[src/rtl/strob_gen_if.sv]
// Bundles the microcycle request inputs and the phase strobe/status outputs of strob_gen.
// The master side drives the requests and the bus answer; the slave side drives the strobes.
interface strob_gen_if;
  logic start;
  logic sl;
  logic wm;
  logic stop;
  logic ok;
  logic strob1;
  logic strob1b;
  logic strob2;
  logic strob2b;
  logic as2;
  logic got;
  logic busy;
  logic alarm;
  logic done;

  modport master (
    output start, sl, wm, stop, ok,
    input  strob1, strob1b, strob2, strob2b, as2, got, busy, alarm, done
  );

  modport slave (
    input  start, sl, wm, stop, ok,
    output strob1, strob1b, strob2, strob2b, as2, got, busy, alarm, done
  );
endinterface

[src/rtl/strob_gen.sv]
// Microcycle strobe sequencer: strob1/strob1b, an optional wait for the system-bus answer, then strob2/strob2b.
// A start accepted at edge k gives strob1 in cycle k+1. A running cycle cannot be aborted except by clm.
module strob_gen #(
  parameter logic [7:0] TIMEOUT = 8'd200
) (
  input  logic         clk_sys,
  input  logic         clm,
  strob_gen_if.slave   bus
);

  typedef enum logic [2:0] {
    IDLE = 3'd0,
    S1   = 3'd1,
    S1B  = 3'd2,
    WAIT = 3'd3,
    GOT  = 3'd4,
    S2   = 3'd5,
    S2B  = 3'd6
  } state_t;

  state_t     state, state_nxt;
  logic       long_r, long_nxt;
  logic       wm_r, wm_nxt;
  logic [7:0] wait_cnt, wait_cnt_nxt;
  logic       done_r, done_nxt;
  logic       alarm_r, alarm_nxt;
  logic       timeout;

  // The cycle in which the counter would reach TIMEOUT is the last WAIT cycle.
  assign timeout = (wait_cnt >= (TIMEOUT - 8'd1));

  always_ff @(posedge clk_sys) begin
    if (clm) begin
      state    <= IDLE;
      long_r   <= 1'b0;
      wm_r     <= 1'b0;
      wait_cnt <= 8'd0;
      done_r   <= 1'b0;
      alarm_r  <= 1'b0;
    end else begin
      state    <= state_nxt;
      long_r   <= long_nxt;
      wm_r     <= wm_nxt;
      wait_cnt <= wait_cnt_nxt;
      done_r   <= done_nxt;
      alarm_r  <= alarm_nxt;
    end
  end

  always_comb begin
    state_nxt    = state;
    long_nxt     = long_r;
    wm_nxt       = wm_r;
    wait_cnt_nxt = wait_cnt;
    done_nxt     = 1'b0;
    alarm_nxt    = 1'b0;
    case (state)
      IDLE: begin
        if (bus.start && !bus.stop) begin
          state_nxt = S1;
          long_nxt  = bus.sl;
          wm_nxt    = bus.wm;
        end
      end
      S1: state_nxt = S1B;
      S1B: begin
        if (wm_r) begin
          state_nxt    = WAIT;
          wait_cnt_nxt = 8'd0;
        end else if (long_r) begin
          state_nxt = GOT;
        end else begin
          state_nxt = IDLE;
          done_nxt  = 1'b1;
        end
      end
      WAIT: begin
        // ok has priority: a timeout in the same cycle raises no alarm.
        if (bus.ok || timeout) begin
          alarm_nxt = !bus.ok;
          if (long_r) begin
            state_nxt = GOT;
          end else begin
            state_nxt = IDLE;
            done_nxt  = 1'b1;
          end
        end else if (wait_cnt != 8'hFF) begin
          wait_cnt_nxt = wait_cnt + 8'd1;
        end
      end
      GOT: state_nxt = S2;
      S2:  state_nxt = S2B;
      S2B: begin
        state_nxt = IDLE;
        done_nxt  = 1'b1;
      end
      default: state_nxt = IDLE;
    endcase
  end

  assign bus.strob1  = (state == S1);
  assign bus.strob1b = (state == S1B);
  assign bus.strob2  = (state == S2);
  assign bus.strob2b = (state == S2B);
  assign bus.got     = (state == GOT);
  assign bus.as2     = (state == GOT) || (state == S2) || (state == S2B);
  assign bus.busy    = (state != IDLE);
  assign bus.done    = done_r;
  assign bus.alarm   = alarm_r;

endmodule

[src/flat_wrapper.sv]
// flat-port wrapper written by rule: the top's interface ports become plain ports
module strob_gen_flat 
#(
  parameter logic [7:0] TIMEOUT = 8'd200
)
  (clk_sys, clm, bus_start, bus_sl, bus_wm, bus_stop, bus_ok, bus_strob1, bus_strob1b, bus_strob2, bus_strob2b, bus_as2, bus_got, bus_busy, bus_alarm, bus_done);
  strob_gen_if bus_i ();
  input  logic clk_sys;
  input  logic clm;
  input wire logic [$bits(bus_i.start)-1:0] bus_start;
  input wire logic [$bits(bus_i.sl)-1:0] bus_sl;
  input wire logic [$bits(bus_i.wm)-1:0] bus_wm;
  input wire logic [$bits(bus_i.stop)-1:0] bus_stop;
  input wire logic [$bits(bus_i.ok)-1:0] bus_ok;
  output wire logic [$bits(bus_i.strob1)-1:0] bus_strob1;
  output wire logic [$bits(bus_i.strob1b)-1:0] bus_strob1b;
  output wire logic [$bits(bus_i.strob2)-1:0] bus_strob2;
  output wire logic [$bits(bus_i.strob2b)-1:0] bus_strob2b;
  output wire logic [$bits(bus_i.as2)-1:0] bus_as2;
  output wire logic [$bits(bus_i.got)-1:0] bus_got;
  output wire logic [$bits(bus_i.busy)-1:0] bus_busy;
  output wire logic [$bits(bus_i.alarm)-1:0] bus_alarm;
  output wire logic [$bits(bus_i.done)-1:0] bus_done;
  assign bus_i.start = bus_start;
  assign bus_i.sl = bus_sl;
  assign bus_i.wm = bus_wm;
  assign bus_i.stop = bus_stop;
  assign bus_i.ok = bus_ok;
  assign bus_strob1 = bus_i.strob1;
  assign bus_strob1b = bus_i.strob1b;
  assign bus_strob2 = bus_i.strob2;
  assign bus_strob2b = bus_i.strob2b;
  assign bus_as2 = bus_i.as2;
  assign bus_got = bus_i.got;
  assign bus_busy = bus_i.busy;
  assign bus_alarm = bus_i.alarm;
  assign bus_done = bus_i.done;
  strob_gen #(.TIMEOUT(TIMEOUT)) u_core (.clk_sys(clk_sys), .clm(clm), .bus(bus_i));
endmodule
[config.mk]
export PLATFORM = asap7
export DESIGN_NAME = strob_gen_flat
export DESIGN_NICKNAME = d
export VERILOG_FILES = /design/src/rtl/strob_gen_if.sv /design/src/rtl/strob_gen.sv /design/src/flat_wrapper.sv
export SDC_FILE = /design/constraint.sdc
export NUM_CORES = 1
export LEC_CHECK = 0
export BUFFER_PORTS_ARGS = -buffer_cell BUFx2_ASAP7_75t_R
export CAP_MARGIN = 20
export CELL_PAD_IN_SITES_DETAIL_PLACEMENT = 1
export CELL_PAD_IN_SITES_GLOBAL_PLACEMENT = 2
export CORE_MARGIN = 1
export CORE_UTILIZATION = 32
export CORNER = TC
export DETAILED_ROUTE_END_ITERATION = 10
export GPL_TIMING_DRIVEN = 0
export PLACE_DENSITY_LB_ADDON = 0.2
export REMOVE_ABC_BUFFERS = 1
export SETUP_SLACK_MARGIN = 40.0
export SYNTH_ARGS = -nofsm -noshare
export SYNTH_HDL_FRONTEND = slang
export SYNTH_SLANG_ARGS = --single-unit
[constraint.sdc]
# times in ps, capacitances in fF
create_clock -name clk_sys -period 230 [get_ports clk_sys]
set_input_delay 23 -clock clk_sys [delete_from_list [all_inputs] [get_ports clk_sys]]
set_output_delay 23 -clock clk_sys [all_outputs]
set_load 2 [all_outputs]
==> results.txt, run 1 <==
Hold Fails Final Rpt - 0
Final setup fails - 7
Commonest non-fill, non-tap cells in the layout - BUFx3 (18), INVx1 (16), BUFx2 (16)
Pint - 0.112 mW
Post-synthesis sequential area ratio - 32.8%
Share of post-route cells with drive strength above 1 - 50.0%
CTS tree - built
# fillers - 283
Clock Skews - 3.12 ps
Critical Path RT - 263 ps
Lkg Pwr - 18.7 nW
Library cells used by synthesis - 23
Switch share - 26.5%
First-pass iteration count of the detailed router - 3
Crit Path Class - flip-flop to flip-flop
Synth area leader - DFFHQNx1
CP Launch Type - flip-flop
DRC Markers - 0
FP Rows - 23
PortBufs - 15
DR vias - 1,122
Routed Antenna Nets - 0
RSZ-0062 raised after global routing - true
Initial Util - 33.4%
Mapped cell area - 13.3 sq um
RD Place Congestion - 0.473
Layout Cells excl Fill - 192
Worst Hold Class - input port to flip-flop
Final TNS setup - -21.9 ps
Die Y - 8.46 um
Fin crit share - 102%
Final Core Density - 44.7%
Max-slew headroom - 85.6%
Most common cell after layout, fill and taps aside - BUFx3
Htree depth - 1
First-pass GRT wire length - 498 um
DP Cell Count - 167
Max frequency - 4.27 GHz
Tmin final - 234 ps
Warnings from Yosys - 1
Total wire length - 308 um
Net switching power - 0.0404 mW
Root buffer cell - BUFx2
Clock Latency Late Sink - 44 ps
Clock sinks - 15
Clock Path Buffers - 2
# nets final - 154
Slew Limit Fails - 0
Crit Path Max Fanout - 6
Largest net degree at the start of global routing - 11
Peak supply drop - 0.00238 V
Vias in the first global route - 1,080
Outcome - complete, but fails checks
Syn Area/Cell - 0.118 sq um
Die ar. - 71.5 sq um
Worst slew pin tran - 46.2 ps
CP Data Arrival Time - 268 ps
Dpl cell area - 15.0 sq um
Max cap viols - 0
Setup WS post-layout - -4.41 ps
Clock power frac - 28.5%
Core area - 39.9 sq um
Die width - 8.46 um
Total gr overflow - 0
Post-synthesis register bit count - 15
Post-DR wirelength/cell - 1.60 um
Clock Pin Slew Worst Setup and Hold Paths - 29 ps
Reg power frac - 53.4%
GRT Total Usage - 5.76%
Dpl ws - -40.3 ps
Synth top area cells - DFFHQNx1 (33%), OAI22x1 (7.7%), AND3x1 (6.6%)
Clock buffer count from CTS - 3
Logic gate share of total power - 18.1%
Violated checks - negative setup slack
Setup crit end kind - flip-flop
DRT iter0 DRCs - 23
Via density per instance - 5.84
ANT cells - 0
Cell Pwr Density - 8540 mW/mm^2
I/O Pins - 16
Post-synth top area share - 32.8%
Post-DP HPWL - 192 um
Post-Synthesis Cells - 113
Finished Cell Area - 17.8 sq um
Area grow syn2layout - 33.8%
area by class of cell:
class / count / area [sq um] / area share [%]
clock buffer: 4 / 0.292 / 1.63
tap: 46 / 1.34 / 7.52
multi-input combinational: 76 / 7.99 / 44.8
timing repair buffer: 34 / 3.03 / 17.0
sequential: 15 / 4.43 / 24.8
inverter: 17 / 0.758 / 4.25
sequential cells by signal (all words and copies together) (netlist names):
| signal | cells |
|---|---|
| u_core.bus.alarm | 1 |
| u_core.long_r | 1 |
| u_core.wm_r | 1 |
| u_core.bus.done | 1 |
| u_core.state | 3 |
| u_core.wait_cnt | 8 |
critical path, stage by stage (launching register included):
cell and delay, ps:
DFFHQNx2 67, OR3x2 40, AND2x2 25, AO221x2 46, OA21x2 31, OAI22x1 14
final timing paths:
check	slack, ps	cells after the start	end	startpoint
worst min register to register	54	1	u_core.wait_cnt[7]	u_core.wait_cnt[7]
worst max-delay path	-4	5	u_core.wait_cnt[1]	u_core.wait_cnt[0]
worst min-delay path	8	2	u_core.long_r	bus_sl
worst max register to register	-4	5	u_core.wait_cnt[1]	u_core.wait_cnt[0]
kinds of logic after synthesis:
family / synth area share, %
flip-flops: 32.8
buffers and inverters: 11.0
AND/OR/NAND/NOR: 30.6
AO/OA/AOI/OAI: 25.6
power by group through the flow:
stage,sequential [mW],clock (mW),combinational [mW]
floorplan,0.0846,0,0.0153
global placement,0.0851,0,0.0204
detailed placement,0.0851,0,0.0206
CTS,0.0813,0.0453,0.0265
global route,0.0815,0.0468,0.0288
finish,0.0814,0.0435,0.0276
metal layers:
layer  wire [um]  GRT usage, %  vias to the layer above
M7             0             0                        -
M6             0             0                        0
M5            14          2.02                        0
M4            22          1.62                       14
M3           151          11.9                       51
M2           120          12.4                      604
M1             -             -                      453
cell usage after synthesis:
cell      instances
INVx1            17
DFFHQNx1         15
AND3x1           10
NAND2x1           9
OA21x2            8
OAI22x1           7
AND2x2            6
OR2x2             5
OR3x1             5
AO21x1            4
BUFx2             4
NOR2x1            4
BUFx6f            3
OA211x2           3
OAI21x1           3
AND4x1            2
AOI21x1           2
AO221x2           1
AO22x1            1
NAND2x2           1
OR3x2             1
OR4x1             1
OR5x1             1
per-stage QoR:
stage | power, mW | hold slack (ps)
2_1_floorplan | 0.100 | 29.2
3_3_place_gp | 0.105 | 53.3
3_5_place_dp | 0.106 | 52.4
4_1_cts | 0.153 | 6.08
5_1_grt | 0.157 | 4.88
6_report | 0.152 | 7.92
what timing repair did:
action / in CTS / in global routing
setup buffers: 17 / 1
endpoints found under the hold margin: 1 / 0
hold buffers: 1 / 0
setup endpoints to repair: 22 / 22
pin swaps: 14 / 4
resized for setup: 16 / 3
gates cloned: 2 / 0
Note: power is estimated with default switching activity, not from simulation.
==> inputs of run 2 (changes only) <==
- CTS_CLUSTER_SIZE: unset -> 30
- REMOVE_ABC_BUFFERS: 1 -> unset
==> run 2 against run 1 <==
Net effect: core utilization is 4.2 points higher; clock power is 0.9% higher; first-iteration DRC count stayed put; register-to-register slack worse by 20 ps; the flow still finishes with violations (negative setup slack); worst setup slack worse by 20 ps; wire length is 1.3% higher; final area is 9.5% higher; sequential power is 2% lower; die area stayed put; non-clock buffer count is 8 higher.
==> results.txt, run 2 (synthesized netlist as in run 1, its figures left out) <==
Max frequency - 3.93 GHz
Routed wl M4 - 14 um
Clock sinks - 15
Layout Cells excl Fill - 198
Share of post-route cells with drive strength above 1 - 52.0%
Hold_ws - 1.93 ps
Die Y - 8.46 um
Power Total - 0.160 mW
FP Rows - 23
Clock buffer count from CTS - 3
Most common cell after layout, fill and taps aside - BUFx6f
Htree depth - 1
Clock Latency Late Sink - 44 ps
Lkg Pwr - 23.7 nW
First-pass iteration count of the detailed router - 3
CP Launch Type - flip-flop
# nets final - 160
Commonest non-fill, non-tap cells in the layout - BUFx6f (20), BUFx3 (15), INVx1 (14), DFFHQNx1 (14), BUFx2 (11)
DP Cell Count - 173
Max cap viols - 0
GRT Total Usage - 5.63%
Vias in the first global route - 1,101
RSZ-0062 raised after global routing - true
I/O Pins - 16
# hold bufs at CTS - 0
Clock Pin Slew Worst Setup and Hold Paths - 28 ps
Post-DR wirelength/cell - 1.58 um
RD Place Congestion - 0.458
Tmin final - 254 ps
Hold Fails Final Rpt - 0
Crit Path Max Fanout - 5
Total gr overflow - 0
Setup crit end kind - flip-flop
DR vias - 1,104
Critical Path RT - 263 ps
Setup WS post-layout - -24.3 ps
Peak supply drop - 0.00233 V
Syn_nets - 120
Top reg by flops - u_core.wait_cnt
Clock Skews - 3.11 ps
Final setup fails - 10
DRT iter0 DRCs - 23
Crit Path Class - flip-flop to flip-flop
Cell Pwr Density - 8180 mW/mm^2
Area grow syn2layout - 46.4%
Max-slew headroom - 83.8%
Violated checks - negative setup slack
Outcome - complete, but fails checks
M2 wire length - 128 um
Largest net degree at the start of global routing - 11
ANT cells - 0
Core area - 39.9 sq um
Slew Limit Fails - 0
PortBufs - 14
Max FFs per register - 8
Initial Util - 33.4%
First-pass GRT wire length - 483 um
Routed Antenna Nets - 0
Via density per instance - 5.58
Total wire length - 312 um
Top flop regs - u_core.wait_cnt (8), u_core.state (3)
Worst Hold Class - input port to flip-flop
DRC Markers - 0
Root buffer cell - BUFx2
Worst slew pin tran - 52.0 ps
CP Data Arrival Time - 287 ps
Clock Path Buffers - 2
Die ar. - 71.5 sq um
CTS tree - built
Post-DP HPWL - 202 um
Fin crit share - 111%
M3 routed WL - 154 um
Die width - 8.46 um
[run 2: critical path, cell delays in order, from the launching register on]
cell      delay [ps]
DFFHQNx1          59
BUFx6f            23
BUFx6f            16
OR4x1             49
OR3x1             46
OR3x1             35
OAI22x1           15
[run 2: through the flow]
stage | cell area [sq um] | worst slack, ps | utilization (%) | setup TNS (ps)
global placement | 15.8 | -34.6 | 39.7 | -278
detailed placement | 15.8 | -38.0 | 39.7 | -308
CTS | 18.8 | -23.1 | 47.1 | -154
global route | 19.5 | -30.6 | 49.0 | -228
floorplan | 13.5 | -26.7 | - | -198
finish | 19.5 | -24.3 | 49.0 | -178
[run 2: worst paths after layout]
kind | from | end | slack (ps) | cells after the start
max | u_core.wait_cnt[0] | u_core.wait_cnt[7] | -24 | 6
min reg2reg | u_core.wait_cnt[7] | u_core.wait_cnt[7] | 55 | 1
min | bus_ok | u_core.bus.alarm | 2 | 3
max reg2reg | u_core.wait_cnt[0] | u_core.wait_cnt[7] | -24 | 6
[run 2: timing repair]
action / in CTS / in global routing
pin swaps: 12 / 10
setup endpoints to repair: 22 / 22
setup buffers: 15 / 5
cloned: 1 / 0
gates resized for setup: 42 / 7
[run 2: cell type report]
type	count	area [sq um]
fill	280	20.4
timing repair buffer	35	3.78
buffer	7	0.962
inverter	17	0.875
multi-input combinational	74	7.90
tap	46	1.34
clock buffer	4	0.292
sequential	15	4.39
[run 2: power by group]
group	internal (mW)	switching [mW]	total (mW)	leakage, nW
logic	0.0202	0.0154	0.0356	20.0
registers	0.0789	0.00123	0.0801	3.35
clock network	0.0177	0.0262	0.0439	0.273
total	0.117	0.0428	0.160	23.7
[run 2: per-layer routing]
metal  track usage, %  share of wire (%)
M7                  0                  0
M6                  0                  0
M5               2.08                4.2
M4               1.74                4.5
M3               11.1                 49
M2               12.5                 41
